===== src/rtl/serial_adder_pkg.sv =====
// Shared types for the bit-serial adder.
package serial_adder_pkg;

  typedef enum logic [1:0] {IDLE, SHIFT, DONE} sa_state_t;

endpackage


===== src/rtl/full_adder_cell.sv =====
// Combinational full adder built from two half adders and an OR for the carry.
module full_adder_cell (
  input  logic a,
  input  logic b,
  input  logic cin,
  output logic s,
  output logic cout
);

  logic s0, c0, c1;

  half_adder u_ha0 (.a(a),  .b(b),   .s(s0), .c(c0));
  half_adder u_ha1 (.a(s0), .b(cin), .s(s),  .c(c1));

  assign cout = c0 | c1;

endmodule


===== src/rtl/half_adder.sv =====
// Combinational half adder: s = a ^ b, c = a & b.
module half_adder (
  input  logic a,
  input  logic b,
  output logic s,
  output logic c
);

  assign s = a ^ b;
  assign c = a & b;

endmodule


===== src/rtl/serial_adder.sv =====
// Bit-serial WIDTH-bit adder, LSB first, one full-adder cell, start/busy/done handshake.
// Define SERIAL_ADDER_OVF_EN to add the registered two's-complement overflow output ovf.
module serial_adder
  import serial_adder_pkg::*;
#(
  parameter int WIDTH = 8
) (
  input  logic             clk,
  input  logic             rst_n,
  input  logic             start,
  input  logic [WIDTH-1:0] a,
  input  logic [WIDTH-1:0] b,
  input  logic             cin,
  output logic             busy,
  output logic             done,
  output logic [WIDTH-1:0] sum,
  output logic             cout
`ifdef SERIAL_ADDER_OVF_EN
  ,
  output logic             ovf
`endif
);

  localparam int CNT_W = $clog2(WIDTH);

  sa_state_t        state, state_next;
  logic [WIDTH-1:0] a_sr, b_sr;
  logic             carry;
  logic [CNT_W-1:0] count;
  logic             last_bit;
  logic             fa_s, fa_c;

  full_adder_cell u_fa (
    .a   (a_sr[0]),
    .b   (b_sr[0]),
    .cin (carry),
    .s   (fa_s),
    .cout(fa_c)
  );

  assign last_bit = (count == CNT_W'(WIDTH - 1));

  always_ff @(posedge clk or negedge rst_n) begin
    if (!rst_n) state <= IDLE;
    else        state <= state_next;
  end

  always_comb begin
    state_next = state;
    busy       = 1'b0;
    done       = 1'b0;
    case (state)
      IDLE:  if (start) state_next = SHIFT;
      SHIFT: begin
        busy = 1'b1;
        if (last_bit) state_next = DONE;
      end
      DONE: begin
        done       = 1'b1;
        state_next = IDLE;
      end
      default: state_next = IDLE;
    endcase
  end

  // sum fills from the MSB side, so after WIDTH shifts bit 0 holds the first-computed LSB
  always_ff @(posedge clk or negedge rst_n) begin
    if (!rst_n) begin
      a_sr  <= '0;
      b_sr  <= '0;
      carry <= 1'b0;
      count <= '0;
      sum   <= '0;
      cout  <= 1'b0;
`ifdef SERIAL_ADDER_OVF_EN
      ovf   <= 1'b0;
`endif
    end else begin
      case (state)
        IDLE: begin
          if (start) begin
            a_sr  <= a;
            b_sr  <= b;
            carry <= cin;
            count <= '0;
          end
        end
        SHIFT: begin
          sum   <= {fa_s, sum[WIDTH-1:1]};
          carry <= fa_c;
          a_sr  <= a_sr >> 1;
          b_sr  <= b_sr >> 1;
          count <= count + 1'b1;
          if (last_bit) begin
            cout <= fa_c;
`ifdef SERIAL_ADDER_OVF_EN
            ovf  <= carry ^ fa_c;
`endif
          end
        end
        default: ;
      endcase
    end
  end

endmodule


===== config.mk =====
export PLATFORM = asap7
export DESIGN_NAME = serial_adder
export DESIGN_NICKNAME = d
export VERILOG_FILES = /design/src/rtl/serial_adder_pkg.sv /design/src/rtl/full_adder_cell.sv /design/src/rtl/half_adder.sv /design/src/rtl/serial_adder.sv
export SDC_FILE = /design/constraint.sdc
export NUM_CORES = 1
export LEC_CHECK = 0
export BUFFER_PORTS_ARGS = -buffer_cell BUFx2_ASAP7_75t_R
export CORE_AREA = 2 2 8.8 9
export CORNER = BC
export CTS_BUF_LIST = BUFx8_ASAP7_75t_R
export CTS_CLUSTER_DIAMETER = 25
export DETAILED_ROUTE_END_ITERATION = 7
export DIE_AREA = 0 0 10.8 11
export HOLD_SLACK_MARGIN = 5.0
export PLACE_DENSITY = 0.85
export SLEW_MARGIN = 0
export SYNTH_ARGS = -nofsm -noshare
export SYNTH_HDL_FRONTEND = slang
export SYNTH_HIERARCHICAL = 1
export SYNTH_MINIMUM_KEEP_SIZE = 0
export SYNTH_SLANG_ARGS = --single-unit
export TNS_END_PERCENT = 50

===== constraint.sdc =====
# times in ps, capacitances in fF
create_clock -name clk -period 480 [get_ports clk]
set_input_delay 48 -clock clk [delete_from_list [all_inputs] [get_ports clk]]
set_output_delay 48 -clock clk [all_outputs]
set_load 1 [all_outputs]

===== asap7_excerpts/config.mk =====
# Excerpt of asap7/config.mk
# A value set with ?= is a default, which the design's own settings replace.
export DONT_USE_CELLS          = *x1p*_ASAP7* *xp*_ASAP7*
export DONT_USE_CELLS          += SDF* ICG*
export IO_PLACER_H             ?= M4
export IO_PLACER_V             ?= M5
export MIN_ROUTING_LAYER       ?= M2
export MIN_CLK_ROUTING_LAYER   ?= M4
export MAX_ROUTING_LAYER       ?= M7

===== asap7_excerpts/tech.lef =====
# Excerpt of asap7/lef/asap7_tech_1x_201209.lef
LAYER M1
  TYPE ROUTING ;
  DIRECTION VERTICAL ;
  PITCH 0.036 ;
  WIDTH 0.018 ;
END M1
LAYER M2
  TYPE ROUTING ;
  DIRECTION HORIZONTAL ;
  WIDTH 0.018 ;
  PITCH 0.045 0.036 ;
END M2
LAYER M3
  TYPE ROUTING ;
  DIRECTION VERTICAL ;
  PITCH 0.036 ;
  WIDTH 0.018 ;
END M3
LAYER M4
  TYPE ROUTING ;
  DIRECTION HORIZONTAL ;
  PITCH 0.048 ;
  WIDTH 0.024 ;
END M4
LAYER M5
  TYPE ROUTING ;
  DIRECTION VERTICAL ;
  PITCH 0.048 ;
  WIDTH 0.024 ;
END M5
LAYER M6
  TYPE ROUTING ;
  DIRECTION HORIZONTAL ;
  PITCH 0.064 ;
  WIDTH 0.032 ;
END M6
LAYER M7
  TYPE ROUTING ;
  DIRECTION VERTICAL ;
  PITCH 0.064 ;
  WIDTH 0.032 ;
  TYPE ROUTING ;
  DIRECTION VERTICAL ;
END M7
# Excerpt of asap7/lef/asap7sc7p5t_28_R_1x_220121a.lef
SITE asap7sc7p5t
  CLASS CORE ;
  SIZE 0.054 BY 0.270 ;
END asap7sc7p5t

===== asap7_excerpts/setRC.tcl =====
# Excerpt of asap7/setRC.tcl
# Resistance in kohm and capacitance in fF, per um of wire. Final timing uses extracted values instead.
set_layer_rc -layer M2 -resistance 4.62311E-02 -capacitance 1.84542E-01
set_layer_rc -layer M3 -resistance 3.63251E-02 -capacitance 1.53955E-01
set_layer_rc -layer M4 -resistance 2.03083E-02 -capacitance 1.89434E-01
set_layer_rc -layer M5 -resistance 1.93005E-02 -capacitance 1.71593E-01
set_layer_rc -layer M6 -resistance 1.18619E-02 -capacitance 1.76146E-01
set_layer_rc -layer M7 -resistance 1.25311E-02 -capacitance 1.47030E-01
set_wire_rc -signal -resistance 3.23151E-02 -capacitance 1.73323E-01
set_wire_rc -clock -resistance 5.13971E-02 -capacitance 1.44549E-01

===== asap7_excerpts/cells.lib =====
/* Excerpt of the cell library that the flow read, with its values unchanged. It holds, for a
   selection of cell families, the type with the most total area after synthesis. It also covers
   part of the worst setup path after layout. Delay tables are given for some arcs of that path.
   Units and nominal conditions, the same in each file, are given once. Everything else is left out.
   */
/* asap7/lib/NLDM/asap7sc7p5t_AO_RVT_FF_nldm_211120.lib.gz */
library (asap7sc7p5t_AO_RVT_FF_nldm_211120) {
  delay_model : table_lookup;
  capacitive_load_unit (1,ff);
  leakage_power_unit : "1pW";
  time_unit : "1ps";
  voltage_unit : "1V";
  nom_temperature : 0;
  nom_voltage : 0.77;
  operating_conditions (PVT_0P77V_0C) {
    process : 1;
    temperature : 0;
    voltage : 0.77;
  }
  cell (AOI21x1_ASAP7_75t_R) {
    area : 0.11664;
    leakage_power () {
      value : 80.7926;
    }
    pin (Y) {
      direction : output;
      function : "(!A1 * !B) + (!A2 * !B)";
      max_capacitance : 23.04;
    }
    pin (A1) {
      direction : input;
      capacitance : 1.23979;
      rise_capacitance : 1.22328;
      fall_capacitance : 1.23979;
    }
    pin (A2) {
      direction : input;
      capacitance : 1.08977;
      rise_capacitance : 1.08884;
      fall_capacitance : 1.08977;
    }
    pin (B) {
      direction : input;
      capacitance : 1.24162;
      rise_capacitance : 1.24162;
      fall_capacitance : 1.23913;
    }
  }
}
/* asap7/lib/NLDM/asap7sc7p5t_INVBUF_RVT_FF_nldm_220122.lib.gz */
library (asap7sc7p5t_INVBUF_RVT_FF_nldm_211120) {
  lu_table_template (delay_template_7x7_x1) {
    variable_1 : input_net_transition;
    variable_2 : total_output_net_capacitance;
  }
  cell (BUFx2_ASAP7_75t_R) {
    area : 0.0729;
    pin (Y) {
      direction : output;
      function : "A";
      max_capacitance : 92.16;
      timing () {
        related_pin : "A";
        timing_sense : positive_unate;
        timing_type : combinational;
        cell_fall (delay_template_7x7_x1) {
          index_1 ("5, 10, 20, 40, 80, 160, 320");
          index_2 ("1.44, 2.88, 5.76, 11.52, 23.04, 46.08, 92.16");
          values ( \
            "13.3951, 15.6055, 19.421, 26.363, 39.8217, 66.6058, 120.096", \
            "15.033, 17.2451, 21.0313, 27.9712, 41.4448, 68.2199, 121.71", \
            "18.1586, 20.3794, 24.1683, 31.066, 44.5322, 71.325, 124.821", \
            "22.9131, 25.2633, 29.1814, 36.1697, 49.6531, 76.4239, 129.922", \
            "29.5341, 32.0679, 36.0939, 43.2757, 56.7233, 83.4518, 136.725", \
            "38.7051, 41.5085, 45.8997, 53.2235, 66.7106, 93.3994, 146.873", \
            "51.8613, 55.0698, 59.9474, 67.7138, 81.4166, 108.192, 161.789" \
          );
        }
      }
    }
    pin (A) {
      direction : input;
      capacitance : 0.577042;
      rise_capacitance : 0.577042;
      fall_capacitance : 0.576706;
    }
  }
  cell (INVx1_ASAP7_75t_R) {
    area : 0.04374;
    leakage_power () {
      value : 32.6162;
    }
    pin (Y) {
      direction : output;
      function : "!A";
      max_capacitance : 46.08;
    }
    pin (A) {
      direction : input;
      capacitance : 0.683716;
      rise_capacitance : 0.683678;
      fall_capacitance : 0.683716;
    }
  }
  cell (INVx2_ASAP7_75t_R) {
    area : 0.05832;
    pin (Y) {
      direction : output;
      function : "!A";
      max_capacitance : 92.16;
      timing () {
        related_pin : "A";
        timing_sense : negative_unate;
        timing_type : combinational;
        cell_fall (delay_template_7x7_x1) {
          index_1 ("5, 10, 20, 40, 80, 160, 320");
          index_2 ("1.44, 2.88, 5.76, 11.52, 23.04, 46.08, 92.16");
          values ( \
            "4.47426, 6.20442, 9.5891, 16.3103, 29.6125, 56.3383, 109.688", \
            "5.5889, 7.70026, 11.1566, 17.8942, 31.1912, 57.9566, 111.218", \
            "7.02784, 9.84565, 14.151, 21.0103, 34.3626, 60.9401, 114.352", \
            "8.81972, 12.6278, 18.3764, 26.9845, 40.8532, 67.3162, 120.692", \
            "10.8972, 15.9492, 23.5895, 35.3561, 52.8341, 80.2448, 133.61", \
            "13.0908, 19.7824, 30.0078, 45.5245, 69.041, 104.484, 160.105", \
            "14.6247, 23.7224, 37.5652, 58.4144, 90.0868, 136.842, 207.862" \
          );
        }
      }
    }
    pin (A) {
      direction : input;
      capacitance : 1.32045;
      rise_capacitance : 1.31949;
      fall_capacitance : 1.32045;
    }
  }
}
/* asap7/lib/NLDM/asap7sc7p5t_OA_RVT_FF_nldm_211120.lib.gz */
library (asap7sc7p5t_OA_RVT_FF_nldm_211120) {
  cell (OA211x2_ASAP7_75t_R) {
    area : 0.11664;
    leakage_power () {
      value : 109.87;
    }
    pin (Y) {
      direction : output;
      function : "(A1 * B * C) + (A2 * B * C)";
      max_capacitance : 92.16;
    }
    pin (A1) {
      direction : input;
      capacitance : 0.541166;
      rise_capacitance : 0.536639;
      fall_capacitance : 0.541166;
    }
    pin (A2) {
      direction : input;
      capacitance : 0.570419;
      rise_capacitance : 0.570067;
      fall_capacitance : 0.570419;
    }
    pin (B) {
      direction : input;
      capacitance : 0.437017;
      rise_capacitance : 0.437017;
      fall_capacitance : 0.430291;
    }
    pin (C) {
      direction : input;
      capacitance : 0.447261;
      rise_capacitance : 0.447261;
      fall_capacitance : 0.439142;
    }
  }
}
/* asap7/lib/NLDM/asap7sc7p5t_SIMPLE_RVT_FF_nldm_211120.lib.gz */
library (asap7sc7p5t_SIMPLE_RVT_FF_nldm_250407) {
  lu_table_template (delay_template_7x7) {
    variable_1 : input_net_transition;
    variable_2 : total_output_net_capacitance;
  }
  cell (NAND2x2_ASAP7_75t_R) {
    area : 0.1458;
    pin (Y) {
      direction : output;
      function : "(!A) + (!B)";
      max_capacitance : 92.16;
      timing () {
        related_pin : "A";
        timing_sense : negative_unate;
        timing_type : combinational;
        cell_rise (delay_template_7x7) {
          index_1 ("5, 10, 20, 40, 80, 160, 320");
          index_2 ("1.44, 2.88, 5.76, 11.52, 23.04, 46.08, 92.16");
          values ( \
            "7.70223, 9.71987, 13.6363, 21.3366, 36.6264, 67.135, 128.084", \
            "9.34862, 11.3785, 15.3199, 23.0438, 38.3531, 68.8662, 129.848", \
            "12.2252, 14.6549, 18.7669, 26.515, 41.8539, 72.3806, 133.367", \
            "16.3774, 19.5022, 24.8643, 33.517, 48.88, 79.4439, 140.475", \
            "22.4811, 26.5498, 33.5988, 44.9362, 62.9085, 93.5507, 154.657", \
            "31.7285, 37.1278, 46.3945, 61.2255, 84.9883, 121.485, 183.076", \
            "46.8582, 53.7978, 65.5195, 85.1937, 116.415, 164.683, 238.864" \
          );
        }
      }
    }
    pin (A) {
      direction : input;
      capacitance : 2.09909;
      rise_capacitance : 2.09909;
      fall_capacitance : 2.03619;
    }
    pin (B) {
      direction : input;
      capacitance : 2.22176;
      rise_capacitance : 2.21795;
      fall_capacitance : 2.22176;
    }
  }
  cell (OR3x1_ASAP7_75t_R) {
    area : 0.08748;
    cell_leakage_power : 72.8067;
    leakage_power () {
      value : 72.8067;
    }
    pin (Y) {
      direction : output;
      function : "(A) + (B) + (C)";
      max_capacitance : 46.08;
    }
    pin (A) {
      direction : input;
      capacitance : 0.653695;
      rise_capacitance : 0.653695;
      fall_capacitance : 0.652467;
    }
    pin (B) {
      direction : input;
      capacitance : 0.613187;
      rise_capacitance : 0.60146;
      fall_capacitance : 0.613187;
    }
    pin (C) {
      direction : input;
      capacitance : 0.646268;
      rise_capacitance : 0.633163;
      fall_capacitance : 0.646268;
    }
  }
}
/* asap7/lib/NLDM/asap7sc7p5t_SEQ_RVT_FF_nldm_220123.lib */
library (asap7sc7p5t_SEQ_RVT_FF_nldm_220123) {
  cell (DFFASRHQNx1_ASAP7_75t_R) {
    area : 0.37908;
    leakage_power () {
      value : 190.671;
    }
    pin (QN) {
      direction : output;
      function : "IQN";
      max_capacitance : 46.08;
    }
    pin (CLK) {
      direction : input;
      capacitance : 0.503152;
      rise_capacitance : 0.503152;
      fall_capacitance : 0.502958;
    }
    pin (D) {
      direction : input;
      capacitance : 0.623429;
      rise_capacitance : 0.623429;
      fall_capacitance : 0.620511;
    }
    pin (RESETN) {
      direction : input;
      capacitance : 0.802909;
      rise_capacitance : 0.802909;
      fall_capacitance : 0.800303;
    }
    pin (SETN) {
      direction : input;
      capacitance : 1.16446;
      rise_capacitance : 1.16211;
      fall_capacitance : 1.16446;
    }
    ff (IQN,IQNN) {
      clear : "!SETN";
      clocked_on : "CLK";
      next_state : "!D";
      preset : "!RESETN";
    }
  }
}

Cells and area after synthesis, for the excerpt's cell types
instances and area
  library cell      number  area (µm²)
  DFFASRHQNx1       31      11.751
  OR3x1             21      1.837
  AOI21x1           14      1.633
  OA211x2           14      1.633
  INVx1             29      1.268
  BUFx2             4       0.292
  NAND2x2           1       0.146
  INVx2             2       0.117
  other types (18)  53      5.759
  total             169     24.436

Worst setup path after layout, arc by arc
Loads are pin plus wire capacitance. Wire resistance can move a delay away from a plain table lookup.

start of the path
  path type = register to output
  clock arrival at the launching flip-flop = 35.1 ps

arc by arc
  library cell  timing arc  edges         input wire delay (ps)  slew at the input (ps)  output load (fF)  arc delay (ps)  arrival at the output (ps)
  DFFASRHQNx1   CLK to QN   rise to rise  0.0                    10.3                    23.13             102.7           137.8
  INVx4         A to Y      rise to fall  3.9                    151.8                   5.47              18.8            160.5
  NAND2x2       A to Y      fall to rise  0.3                    30.0                    5.08              20.6            181.4
  INVx2         A to Y      rise to fall  0.3                    34.5                    17.11             29.1            210.8
  BUFx2         A to Y      fall to fall  3.4                    53.4                    1.26              24.8            239.1

at the end point
  data arrival time = 239.2 ps
  data required time = 432.0 ps
  setup slack = 192.8 ps

==> results.cfg <==
[run_status]
status = finished, final reports clean

[power_and_ir_drop]
p_per_area_mw_per_mm2 = 20900
vdd_ir_drop_max_mv = 3.69
power.leakage_uw = 0.0136

[hold_path]
hold_path.class = in -> async

[critical_path]
startpoint = state[0]
cpLargestDelayFamily = flip-flops
path_buf_inv = 3
r2r_end = b_sr[5]
regToRegStartpoint = state[0]
slowest_delay_ps = 103
crit_type = reg -> out
worstPathRequired_ps = 432
reg2reg_setup_slack_ps = 237
crit_path_end_kind = output pin
crit_chain = INVx4, NAND2x2, INVx2, BUFx2
cp_data_arrival_time_ps = 239
crit_fanout = 28
rr_worst_depth = 5
worst_path_max_delay_cell = DFFASRHQNx1
start_kind = flop

[finish]
drive_above_1_share_pct = 33.8
fin_util_pct = 64.5
n_antenna_cell = 0
multiInputGateArea_sq_um = 9.65
final_net_count = 245
fin_area_sq_um = 29.1
fillCellCount = 235
seqCellArea_sq_um = 11.8
area_growth_pct = 19.2

[die]
core_sq_um = 45.2
die_x_um = 10.8
num_rows = 25
io_pins = 31
initial_core_util_pct = 54.1
die-area_sq_um = 119
die_y_um = 11

[place]
dp_hpwl_um = 321
place_area_sq_um = 28.0
gp_congestion = 0.513
portBuffers = 30

[cts]
cts_hold_buffers = 0
tritoncts.num_buffers = 5
clk_latency_ps = 35
cts-root-buf = BUFx8
cts_tree = built
cts-resized-gates = 0
cts.sinks = 31
cts_max_level = 2
clk_pin_slew_ps = 10
cts_setup_buffers = 0
cts.path.max_buffers = 2

[logic_synthesis]
ys.flop_type = DFFASRHQNx1
yosysMostFrequentCell = DFFASRHQNx1
synth_common_cells = DFFASRHQNx1 (31), INVx1 (29), OR3x1 (21)
yosysWarnings = 35
ys_types = 26
synth_compound_area_share_pct = 23.3
synth_seq_cells = 31
yosysSeqAreaShare_pct = 48.1
synth_comb_area_leader = compound AO/OA/AOI/OAI gates
synth_xor_area_share_pct = 1.43
synthesis.area_sq_um = 24.4
synth.top_cells.by_area = DFFASRHQNx1 (48%), OR3x1 (7.5%), AOI21x1 (6.7%)
synth_area_leader_cell = DFFASRHQNx1
synth_async_sr_flop_share_pct = 100
yosys.area_share.simple_pct = 14.8
synth_top_cell_area_share_pct = 48.1
syn_inst = 169
syn_area_per_cell_sq_um = 0.145
synthAdderAreaFrac_pct = 0

[timing]
tightest_slew_ps = 152
max_slew_margin_pct = 52.5
fin_crit_sh_pct = 59.8
clock.fmax_mhz = 3480
tns_ps = 0
finalSetupViolCount = 0
slew_viol_final = 0
min_period_ps = 287
finalHoldViolations = 0
clock_skew_ps = 1.57
rsz0062_at_grt = false

[route]
drcViolationCount = 0
dr_wl_m4_um = 49
drt_first_pass_iters = 2
drtIter0Drc = 47
m2Wirelength_um = 164
drt_wl_total_um = 432
vias_per_cell = 6.04
route.m3.wl_um = 197
antenna_left = 0
drt-wirelength-per-cell_um = 1.57
vias = 1661

[grt]
grt_pass1_vias = 1493
grt_max_degree = 32
grt_pass1_wl_um = 697
grt_overflow = 0
grt.total_usage_pct = 4.59

[run]
max_cap_violations = 0
-- routing by layer --
layer	track usage (%)	vias to the layer above	part of all wire [%]
M2	10.1	912	38
M6	0	0	0
M7	0	-	0
M5	2.40	0	4.9
M4	1.98	18	11
M3	8.14	96	46
M1	-	635	-
-- worst max path at each step --
stage,end,slack [ps],depth (start not counted)
CTS,busy,193,4
finish,busy,193,4
floorplan,done,310,5
detailed placement,busy,232,4
global route,busy,177,4
global placement,busy,234,4
-- power breakdown --
part / switching [uW] / internal, uW / total, uW
Combinational: 133 / 170 / 303
Clock: 33.1 / 57.0 / 90.1
Sequential: 47.1 / 168 / 215
Total: 213 / 395 / 608
-- flip-flops by register name (all words and copies together), names as in the netlist --
signal	count
b_sr	8
state	2
carry	1
sum	8
cout	1
count	3
a_sr	8
-- through the flow --
| stage | cells | total power, uW | hold slack [ps] | setup slack (ps) |
|---|---|---|---|---|
| final | 275 | 608 | 29.9 | 193 |
| after floorplan | 199 | 498 | 31.1 | 310 |
| after detailed placement | 268 | 522 | 39.1 | 232 |
| after global routing | 275 | 631 | 32.1 | 177 |
| after global placement | 268 | 517 | 38.8 | 234 |
| after CTS | 275 | 611 | 30.6 | 193 |
-- layout by cell type, fill, tap and decap left out, drive strengths merged --
cell,Yosys,layout
BUF,11,36
INV,33,34
DFFASRHQN,31,31
TIEHI,1,31
OR3,21,21
OA211,14,14
AOI21,14,14
OA21,13,13
AO21,7,7
AND2,5,5
OAI21,4,4
AND3,4,4
NAND2,3,3
OR4,2,2
NOR2,2,2
XOR2,2,2
OR5,1,1
OR2,1,1
-- worst register-to-register path: cells and delay by family, from the launching register on --
family	cells	stage delay, ps
flops	1	103
compound gates	2	52
buf+inv	2	52
simple gates	1	21
-- cell families after synthesis --
kind of cell | Yosys count
compound gates | 52
buf+inv | 44
simple gates | 39
flops | 31
xor+xnor | 2
other cells | 1
-- cell type report --
type | instances | share of cell area [%]
clock buffer | 6 | 3.60
clock inverter | 1 | 0.200
inverter | 33 | 5.56
multi-input combinational | 93 | 33.1
sequential | 31 | 40.3
tap | 50 | 5.01
tie | 31 | 4.65
timing repair buffer | 30 | 7.51
Power figures use the tool's default switching activity.
